**src/rtl/accumulator_arbiter.sv**
```systemverilog
// Round-robin arbiter that grants one requester a burst and sums its operands into a single result.
// Latency: grant one cycle after req seen in IDLE; result one cycle after the last accepted beat.
// Backpressure: in_valid low stalls the burst indefinitely; out_ready low holds the result and the grant.
//
// Ports:
//   clock, reset            rising-edge clock, synchronous active-high reset
//   req, req_len            per-requester request level and burst length (LEN_W bits each)
//   grant                   one-hot owner of the block, zero when idle
//   in_valid/in_ready/in_data   operand stream from the granted requester
//   out_valid/out_ready     result handshake
//   out_data/out_id/out_overflow   wrapped sum, owner index, sticky carry-out
//   busy                    high whenever a burst is in progress or its result is pending
module accumulator_arbiter #(
   parameter int  DATA_W  = 16,
   parameter int  NUM_REQ = 4,
   parameter int  LEN_W   = 4,
   localparam int ID_W    = (NUM_REQ > 1) ? $clog2(NUM_REQ) : 1
) (
   input  logic                     clock,
   input  logic                     reset,
   input  logic [NUM_REQ-1:0]       req,
   input  logic [NUM_REQ*LEN_W-1:0] req_len,
   output logic [NUM_REQ-1:0]       grant,
   input  logic                     in_valid,
   input  logic [DATA_W-1:0]        in_data,
   output logic                     in_ready,
   output logic                     out_valid,
   output logic [DATA_W-1:0]        out_data,
   output logic [ID_W-1:0]          out_id,
   output logic                     out_overflow,
   input  logic                     out_ready,
   output logic                     busy
);

   typedef enum logic [1:0] {
      IDLE  = 2'd0,
      ACCUM = 2'd1,
      DONE  = 2'd2
   } state_t;

   state_t            state_q;
   state_t            state_d;
   logic [DATA_W-1:0] acc;
   logic              ovf;
   logic [LEN_W-1:0]  cnt;
   logic [ID_W-1:0]   last_winner;

   logic              pick_found;
   logic [ID_W-1:0]   pick_idx;
   logic [LEN_W-1:0]  pick_len;
   logic [DATA_W:0]   sum_ext;

   // Rotating priority: search upward starting just past the previous winner,
   // so a requester that keeps req high yields to everyone else first.
   always_comb begin
      pick_found = 1'b0;
      pick_idx   = '0;
      for (int k = 1; k <= NUM_REQ; k++) begin
         if (!pick_found && req[(int'(last_winner) + k) % NUM_REQ]) begin
            pick_found = 1'b1;
            pick_idx   = ID_W'((int'(last_winner) + k) % NUM_REQ);
         end
      end
   end

   assign pick_len = req_len[int'(pick_idx)*LEN_W +: LEN_W];

   // One extra bit captures the carry-out of each addition.
   assign sum_ext = {1'b0, acc} + {1'b0, in_data};

   always_ff @(posedge clock) begin
      if (reset) begin
         state_q <= IDLE;
      end else begin
         state_q <= state_d;
      end
   end

   always_comb begin
      state_d = state_q;
      case (state_q)
         IDLE: begin
            if (pick_found) begin
               state_d = (pick_len != '0) ? ACCUM : DONE;
            end
         end
         ACCUM: begin
            if (in_valid && (cnt == LEN_W'(1))) begin
               state_d = DONE;
            end
         end
         DONE: begin
            if (out_ready) begin
               state_d = IDLE;
            end
         end
         default: state_d = IDLE;
      endcase
   end

   always_ff @(posedge clock) begin
      if (reset) begin
         grant       <= '0;
         out_id      <= '0;
         acc         <= '0;
         ovf         <= 1'b0;
         cnt         <= '0;
         last_winner <= ID_W'(NUM_REQ - 1);
      end else begin
         case (state_q)
            IDLE: begin
               if (pick_found) begin
                  grant  <= NUM_REQ'(1) << pick_idx;
                  out_id <= pick_idx;
                  acc    <= '0;
                  ovf    <= 1'b0;
                  cnt    <= pick_len;
               end
            end
            ACCUM: begin
               if (in_valid) begin
                  acc <= sum_ext[DATA_W-1:0];
                  ovf <= ovf | sum_ext[DATA_W];
                  cnt <= cnt - LEN_W'(1);
               end
            end
            DONE: begin
               if (out_ready) begin
                  grant       <= '0;
                  last_winner <= out_id;
               end
            end
            default: begin
               grant <= '0;
            end
         endcase
      end
   end

   assign in_ready     = (state_q == ACCUM);
   assign out_valid    = (state_q == DONE);
   assign busy         = (state_q != IDLE);
   assign out_data     = acc;
   assign out_overflow = ovf;

endmodule

```
**config.mk**
```make
export PLATFORM = ihp-sg13g2
export DESIGN_NAME = accumulator_arbiter
export DESIGN_NICKNAME = d
export VERILOG_FILES = /design/src/rtl/accumulator_arbiter.sv
export SDC_FILE = /design/constraint.sdc
export NUM_CORES = 1
export LEC_CHECK = 0
export BUFFER_PORTS_ARGS = -buffer_cell sg13g2_buf_2
export CAP_MARGIN = 20
export CORE_MARGIN = 25
export CORE_UTILIZATION = 55
export CTS_CLUSTER_SIZE = 7
export DETAILED_ROUTE_END_ITERATION = 16
export GPL_TIMING_DRIVEN = 0
export MAX_ROUTING_LAYER = Metal4
export PLACE_DENSITY = 0.82
export SLEW_MARGIN = 5
export SYNTH_ARGS = -nofsm -noshare
export SYNTH_HDL_FRONTEND = slang
export SYNTH_SLANG_ARGS = --single-unit
```
**constraint.sdc**
```tcl
create_clock -name clock -period 2.25 [get_ports clock]
set_input_delay 0.3375 -clock clock [delete_from_list [all_inputs] [get_ports clock]]
set_output_delay 0.3375 -clock clock [all_outputs]
set_load 0.05 [all_outputs]
```
Yosys cells after proc, flatten, opt, wreduce, memory -nomap -nowiden
Cells that the tools add are included.
{"block": "op_classes", "add_sub_neg": 6, "bitwise": 6, "shift": 2, "div_mod_pow": 0, "n_lt_le_gt_ge": 4, "multipliers": 0, "n_eq_ne": 7, "n_mux": 37, "n_reduce_logical": 20}
{"operator": "$mux 16", "n": 2}
{"operator": "$pmux 16 s2", "n": 1}
{"operator": "$add 16x16->17", "n": 1}
{"operator": "$lt 3x4->1 const B", "n": 4}
{"operator": "$mux 2", "n": 8}
{"operator": "$mux 4", "n": 4}
{"operator": "$shiftx 16x5->4", "n": 1}
{"operator": "$mux 1", "n": 14}
{"operator": "$pmux 4 s3", "n": 1}
{"operator": "$reduce_and 3->1", "n": 3}
{"operator": "$bmux 1 s2", "n": 4}
{"operator": "$pmux 4 s2", "n": 1}
{"operator": "$reduce_or 2->1", "n": 4}
{"operator": "$pmux 2 s3", "n": 1}
{"operator": "$add 2x1->2 const B", "n": 2}
{"operator": "$add 2x2->2 const B", "n": 2}
{"operator": "$and 1x1->1 const A", "n": 4}
{"operator": "$eq 4x1->1 const B", "n": 1}
{"operator": "$logic_and 1x1->1", "n": 4}
{"operator": "$ne 2x1->1 const B", "n": 2}
{"operator": "$ne 2x2->1 const B", "n": 2}
{"operator": "$reduce_and 2->1", "n": 2}
{"operator": "$reduce_bool 2->1", "n": 2}
{"operator": "$reduce_bool 4->1", "n": 1}
{"operator": "other kinds (9)", "n": 11}
{"block": "word_totals", "in_bits": 40, "elab_cells": 89, "mem_count": 0, "mem_bits_ro": 0, "ramBits": 0, "register_bits": 31, "latch_bits": 0}

Logic depth before layout (Yosys ltp)
Gate-level depths: netlist of the first run.
{"block": "depth", "ltp_word": 21, "mapped_depth": 11, "depth_no_buf": 10}

Least setup slack after synthesis of the first run
No wires, ideal clock.
{"block": "synth_path", "kind": "register -> register", "from": "register acc[1], in the netlist out_data[1]", "to": "register ovf, in the netlist out_overflow", "t_required_ps": 2111, "path_buffers": 1, "slack_ps": 448, "stages_incl_launch_ff": 12, "setup_ps": 139, "t_arrival_ps": 1663, "path_cell_list": "dfrbpq_1 a22oi_1 or2_1 buf_4 a221oi_1 nor3_2 a221oi_1 nor4_1 o21ai_1 and2_2 a22oi_1 a221oi_1"}
{"block": "synth_between", "elab_chain_cells": 4}
{"item": "start, declared", "line_no": "43", "text": "logic [DATA_W-1:0] acc;"}
{"item": "start signal, assigned", "line_no": "122", "text": "acc <= sum_ext[DATA_W-1:0];"}
{"item": "$add 16x16->17", "line_no": "69", "text": "assign sum_ext = {1'b0, acc} + {1'b0, in_data};"}
{"item": "$or 1x1->1", "line_no": "123", "text": "ovf <= ovf | sum_ext[DATA_W];"}
{"item": "$mux 1", "line_no": "121", "text": "if (in_valid) begin"}
{"item": "$pmux 1 s2", "line_no": "110", "text": "case (state_q)"}
{"item": "end signal, assigned", "line_no": "123"}
{"item": "end, declared", "line_no": "44", "text": "logic ovf;"}
No other way between the ends. The select of a mux whose other input is x is not followed.
A chain may end at the register's enable or synchronous reset.

Worst setup path after layout of the first run
{"block": "layout_path", "from": "register acc[1], in the netlist out_data[1]", "to": "register acc[13], in the netlist out_data[13]"}
{"block": "layout_between", "elab_chain_cells": 3}
{"item": "$add 16x16->17", "line_no": "69"}
{"item": "$mux 16", "line_no": "121"}
{"item": "$pmux 16 s2", "line_no": "110"}
No other way between the ends. The select of a mux whose other input is x is not followed.

==> results of run 1 <==
## where the power goes
part           internal (W)  total, W  switching [W]
combinational      0.000279  0.000764       0.000486
clock              0.000147  0.000285       0.000138
sequential         0.000882  0.000953      0.0000710
## synth_stat cells
cell	count	area (sq um)
nand3_1	14	127
xnor2_1	6	87.1
nor3_1	14	127
tiehi	1	7.26
nor2_1	49	356
dfrbpq_1	31	1520
inv_1	16	87.1
or4_1	2	29.0
nand3b_1	3	38.1
mux2_1	2	36.3
nand2_1	30	218
nand4_1	4	43.5
and4_1	2	29.0
or3_2	1	14.5
nor4_1	7	76.2
nor3_2	1	16.3
buf_4	2	29.0
o21ai_1	31	281
or2_1	8	72.6
a21o_1	10	127
buf_2	1	9.07
mux4_1	4	152
a21oi_1	18	163
nor4_2	1	21.8
and2_2	1	10.9
and2_1	7	63.5
xor2_1	6	87.1
nor2b_1	6	54.4
a22oi_1	19	206
nand2b_1	6	54.4
buf_1	10	72.6
and3_1	1	12.7
a221oi_1	9	131
## path summary, 6_finish.rpt
kind	from	to	slack, ns	depth (start not counted)
worst max-delay path	out_data[1]	out_data[13]	0.41	11
worst min-delay path	out_data[14]	out_data[14]	0.32	2
worst max register to register	out_data[1]	out_data[13]	0.41	11
worst min register to register	out_data[14]	out_data[14]	0.32	2
## flip-flops by register name, summed over array words and instances (netlist names)
name          flops
state_q           2
out_id            2
cnt               4
grant             4
out_data         16
last_winner       2
out_overflow      1
## through the flow
stage	power (W)	utilization [%]	hold WS, ns	worst slack (ns)	std cells
after floorplan	0.00149	-	0.282	0.448	353
after global placement	0.00169	67.2	0.293	0.312	417
after detailed placement	0.00172	68.0	0.307	0.269	426
after CTS	0.00201	69.8	0.318	0.423	436
after global routing	0.00213	69.8	0.313	0.205	436
final	0.00200	69.8	0.318	0.414	436
## final cells by class
| class | instances | area share (%) |
|---|---|---|
| plain buffers | 13 | 2.06 |
| clock buffers | 9 | 2.44 |
| clock inverters | 1 | 0.102 |
| inverters | 16 | 1.62 |
| multi-input cells | 262 | 49.2 |
| flip-flops and latches | 31 | 28.3 |
| tie cells | 31 | 4.20 |
| repair buffers | 73 | 12.1 |
## worst max-delay path: stages (launching register included)
cell and delay (ns):
dfrbpq_1 0.22, a22oi_1 0.08, or2_1 0.11, buf_4 0.08, a221oi_1 0.28, nor3_2 0.13
a221oi_1 0.21, nor2_1 0.09, nand2_1 0.07, xor2_1 0.16, a21o_1 0.15, and3_1 0.11
## metal layers
layer   vias up  routed length (um)  GRT usage, %
Metal2     1124                5440          18.4
Metal4        0                 359        0.0469
Metal5        -                   0             -
Metal1     1377                   -             -
Metal3       75                4170          10.7
## logic make-up after synthesis
| logic type | synth area share (%) |
|---|---|
| AO/OA/AOI/OAI | 20.8 |
| buffers and inverters | 4.54 |
| other | 0.166 |
| XOR/XNOR | 4.00 |
| multiplexers | 4.33 |
| flip-flops | 34.8 |
| AND/OR/NAND/NOR | 31.3 |
==> impl_summary.log, run 1 <==
[metrics] total routing usage reported by global routing: around a tenth
[metrics] WL final: 9960 um
[metrics] area growth from synthesis to layout: 22.9%
[metrics] number of vias per cell after detailed routing: 5.91
[metrics] overflow left after global routing: 0
[metrics] post-place instance area: 5220 sq um
[metrics] maximum count of clock buffers along a single path: 2
[metrics] run status: finished, final reports clean
[metrics] number of placement rows: 23
[metrics] number of remaining DRC errors: 0
[metrics] first-pass GRT wire length: 15700 um
[metrics] most common cell after layout, fill and taps aside: buf_2
[metrics] PortBufs: 64
[metrics] post-route minimum period: 1.84 ns
[metrics] diode count: 0
[metrics] fin area: 5360 sq um
[metrics] number of top-level pins: 66
[metrics] flop and latch count out of synthesis: 31
[metrics] Reg area: about 1500 sq um
[metrics] tap cell count: 0
[metrics] largest net degree at the start of global routing: 9
[metrics] power per unit of standard cell area: around 370 nW/um^2
[metrics] category of the critical setup timing path: flop to flop
[metrics] initial antenna violation count: 0
[metrics] TritonCTS clock tree: built
[metrics] Leakage Power: about 170 nW
[metrics] Setup Total Neg Slack: 0 ns
[metrics] residual antenna-violating net count after detailed routing: 0
[metrics] count of fill cells added during filler insertion: a little under 400
[metrics] die extent in y: 139 um
[metrics] cts hold-fix bufs: 0
[metrics] share of final-layout standard cells stronger than drive strength 1: 18.3%
[metrics] clock slew at reported path FFs: 0.04 ns
[metrics] average footprint of a synthesized cell: 13.5 sq um
[metrics] nature of the critical path endpoint: flop
[metrics] maximum vdd ir drop: 4340 uV
[metrics] critical path data arrival time: 1.94 ns
[metrics] sequential-to-total area share from yosys stat: 34.8%
[metrics] number of warnings printed during yosys synthesis: 1
[metrics] Initial Util: 56.8%
[metrics] slew at the pin with the worst max-slew slack: ~0.39 ns
[metrics] clock latency on the worst-skew pair: 0.22 ns
[metrics] total CTS buffers: 9
[metrics] net count reported at finish: 477
[metrics] number of cells upsized or downsized after cts: 0
[metrics] root buffer cell: buf_4
[metrics] half-perimeter wire length after placement: 7970 um
[metrics] post-synthesis cell area: roughly 4400 sq um
[metrics] count of max-cap constraint violations: 0
[metrics] highest fanout seen on the critical path: 6
[metrics] Vias: around 2.6k
[metrics] number of standard cells after synthesis: 323
[metrics] postcts setup bufs: 0
[metrics] total count of max-transition violations in the final report: 0
[metrics] unrepaired setup endpoints after global routing: false
[metrics] max-fanout violation count: 0
[metrics] element type at the critical path start: flop
[metrics] fraction of the cycle the final worst path needs: between 80% and 90%
[metrics] required time of the worst setup path: around 2.4 ns
[metrics] Hold Violations, Final: 0
[metrics] Max Clock Freq: between 500 and 600 MHz
[metrics] Die X: roughly 140 um
[metrics] length of the first detailed-routing pass in iterations: 4
[metrics] number of distinct standard cells referenced by the synthesized netlist: 33
[metrics] number of global-route vias before repair: 2580
[metrics] highest-count cells in the layout ignoring fill and taps: buf_2, nor2_1, o21ai_1, dfrbpq_1, tiehi
[metrics] Final Wtd Congestion: 0.628
[metrics] wire length per cell: 22.9 um
[metrics] CTS H-tree lvls: 3
[metrics] violation count after the first detailed-routing iteration: 147
[metrics] area of combinational cells with multiple inputs: 2640 sq um
[metrics] Max-slew headroom: 84.5%
[metrics] Hold Crit Class: flop to flop
[metrics] clk sink count: 31
[metrics] Post-Route Skew: 0.00443 ns
[metrics] Finish-stage setup viols: 0
[metrics] area inside the core boundary: 7680 sq um
[metrics] die area: 19300 sq um
Power figures use the tool's default switching activity.
==> run 2, diff against run 1 <==
- ABC_AREA: unset -> 1
- CORE_UTILIZATION: 55 -> 50
- PLACE_DENSITY: 0.82 -> 0.79
- clock period: 2.25 -> 1.5 ns (I/O delays scaled with it)
==> run 2 against run 1 <==
  * Fmax shrank 8.4%
  * The flow now finishes with violations (negative setup slack)
  * Clock skew rose by 0.0032 ns
  * Largest power group is now combinational cells
  * Design area up 15%
  * Global-route usage up 1.6 points
  * Cell count rose by 28%
==> impl_summary.log, run 2 <==
[metrics] run status: finished with violations
[metrics] failing checks: negative setup slack
[metrics] maximum count of clock buffers along a single path: 2
[metrics] total routing usage reported by global routing: about 11%
[metrics] category of the critical setup timing path: flop to flop
[metrics] number of stages on the worst hold path: 2
[metrics] Metal4 wirelength from detailed routing: 978 um
[metrics] post-route insts no fill: approximately 560
[metrics] amount of wire on Metal3 after detailed routing: 4630 um
[metrics] Initial Util: 51.3%
[metrics] highest fanout seen on the critical path: 8
[metrics] wire length per cell: 21.6 um
[metrics] tap cell count: 0
[metrics] number of warnings printed during yosys synthesis: 1
[metrics] maximum vdd ir drop: about 15000 uV
[metrics] diode count: 0
[metrics] largest net degree at the start of global routing: 9
[metrics] Largest register FFs: 16
[metrics] share of final-layout standard cells stronger than drive strength 1: 29.4%
[metrics] residual antenna-violating net count after detailed routing: 0
[metrics] Leakage Power: 170 nW
[metrics] clock slew at reported path FFs: 0.04 ns
[metrics] Hold Crit Class: input pin to flop
[metrics] area growth from synthesis to layout: 45.0%
[metrics] total routed wire length on the Metal2 layer: 6470 um
[metrics] TritonCTS clock tree: built
[metrics] number of remaining DRC errors: 0
[metrics] library cell occupying the most area in the post-synthesis netlist: dfrbpq_1
[metrics] area inside the core boundary: 8320 sq um
[metrics] number of top-level pins: 66
[metrics] number of standard cells after synthesis: 356
[metrics] die area: 20300 sq um
[metrics] count of max-cap constraint violations: 0
[metrics] post-synthesis cell area: around 4300 sq um
[metrics] overflow left after global routing: 0
[metrics] number of cells after detailed placement: around 460
[metrics] Final Wtd Congestion: around 0.72
[metrics] post-route minimum period: 2.01 ns
[metrics] initial antenna violation count: 0
[metrics] flop and latch count out of synthesis: 31
[metrics] Die X: 142 um
[metrics] total count of max-transition violations in the final report: 0
[metrics] first-pass GRT wire length: 18600 um
[metrics] Finish-stage setup viols: 22
[metrics] clock latency on the worst-skew pair: 0.22 ns
[metrics] cell with the most instances after synthesis: nand2_1
[metrics] most common cell after layout, fill and taps aside: buf_1
[metrics] die extent in y: 142 um
[metrics] slew at the pin with the worst max-slew slack: between 0.2 and 0.3 ns
[metrics] number of global-route vias before repair: 2917
[metrics] fraction of the cycle the final worst path needs: 134%
[metrics] CTS H-tree lvls: 3
[metrics] number of vias per cell after detailed routing: between 5 and 6
[metrics] length of the first detailed-routing pass in iterations: 4
[metrics] PortBufs: 64
[metrics] Post-Route Skew: 0.00759 ns
[metrics] most frequent cells after synthesis: nand2_1, a21oi_1, inv_1
[metrics] number of distinct standard cells referenced by the synthesized netlist: 28
[metrics] Hold Violations, Final: 0
[metrics] number of placement rows: 24
[metrics] Max Used Layer: Metal4
[metrics] FF-to-FF setup slack: -0.51 ns
[metrics] total CTS buffers: 9
[metrics] net count reported at finish: 593
[metrics] depth of the worst register-to-register path: 15
[metrics] clk sink count: 31
[metrics] Max-slew headroom: 88.7%
[metrics] highest-count cells in the layout ignoring fill and taps: buf_1, nand2_1, buf_2
[metrics] root buffer cell: buf_4
[metrics] power per unit of standard cell area: a little over 700 nW/um^2
[metrics] half-perimeter wire length after placement: 7910 um
[metrics] critical path data arrival time: 2.10 ns
[metrics] WL final: 12100 um
[metrics] nature of the critical path endpoint: flop
[metrics] Max Clock Freq: 499 MHz
[metrics] Setup Total Neg Slack: -3.82 ns
[metrics] required time of the worst setup path: 1.60 ns
[metrics] worst path setup slack after routing: -0.505 ns
[metrics] violation count after the first detailed-routing iteration: 252
[metrics] Most used DFF post-synth: dfrbpq_1
[metrics] max-fanout violation count: 0
[metrics] share of the synthesized area in the top cell type: between 30% and 40%
[metrics] average footprint of a synthesized cell: 12.0 sq um
[metrics] Vias: 3032
[metrics] unrepaired setup endpoints after global routing: true
[metrics] top cells by area, synth: dfrbpq_1, nand2_1, a21oi_1
[metrics] sequential-to-total area share from yosys stat: 35.6%
[metrics] element type at the critical path start: flop
run 2: changes by cell type in the layout (fill, tap and decap cells not counted), moves of 17 or more:
cell,previous run,this run
nand2_2,0,34
nor2_1,49,24
a22oi_1,19,2
nand2_1,30,80
inv_1,17,37
buf_1,19,85
run 2: area by class of cell:
type | instances | area (sq um)
plain buffers | 6 | 63.5
clock buffers | 15 | 174
clock inverters | 1 | 5.44
fillers | 418 | 2130
inverters | 43 | 261
multi-input cells | 274 | 2560
flip-flops and latches | 31 | 1530
tie cells | 31 | 225
repair buffers | 157 | 1370
run 2: metrics by stage:
step	hold slack, ns	cell area (sq um)	setup WS (ns)	utilization [%]	power (W)
4_1_cts	0.153	6170	-0.299	74.2	0.00420
3_5_place_dp	0.295	5150	-0.714	62.0	0.00322
6_report	0.154	6190	-0.505	74.4	0.00440
3_3_place_gp	0.288	5090	-0.312	61.2	0.00313
2_1_floorplan	0.306	4510	-0.137	-	0.00274
5_1_grt	0.140	6190	-0.621	74.4	0.00471
run 2: path summary, 6_finish.rpt:
check,to,startpoint
setup / recovery,state_q[1],last_winner[0]
setup reg to reg,state_q[1],last_winner[0]
hold / removal,cnt[3],reset
hold reg to reg,grant[2],grant[2]
run 2: metal layers:
metal / GRT usage (%) / vias to the layer above
Metal1: - / 1537
Metal2: 22.7 / 1331
Metal5: - / -
Metal4: 0.723 / 0
Metal3: 11.1 / 164
run 2: power breakdown:
group	internal (W)	total, W	switching [W]
sequential	0.00140	0.00152	0.000114
clock	0.000266	0.000492	0.000226
combinational	0.000981	0.00239	0.00141
run 2: repair_timing:
item | in CTS | in global routing
hold buffers | 0 | 0
pin swaps | 27 | 37
setup buffers | 109 | 31
gates resized for setup | 27 | 41
endpoints found under the setup margin | 27 | 26
hold endpoints to repair | 0 | 0
run 2: cells by family after synthesis:
| group | count (synthesis) | synth area share (%) |
|---|---|---|
| buffers and inverters | 50 | 7.78 |
| xor gates and xnor gates | 10 | 3.40 |
| and+or+nand+nor | 196 | 37.7 |
| DFF | 31 | 35.6 |
| other | 1 | 0.170 |
| AOI/OAI and AO/OA | 68 | 15.3 |
run 2: worst max-delay path, stage by stage (launching register included):
cell      delay (ns)
dfrbpq_2        0.22
buf_16          0.09
inv_8           0.02
o21ai_1         0.13
inv_1           0.10
nor2_2          0.09
nand3_1         0.12
o21ai_1         0.27
nor2_2          0.15
nand2_2         0.06
nand2_2         0.06
a221oi_1        0.16
nand4_1         0.19
nand2_1         0.09
nand2_2         0.05
a21oi_2         0.06
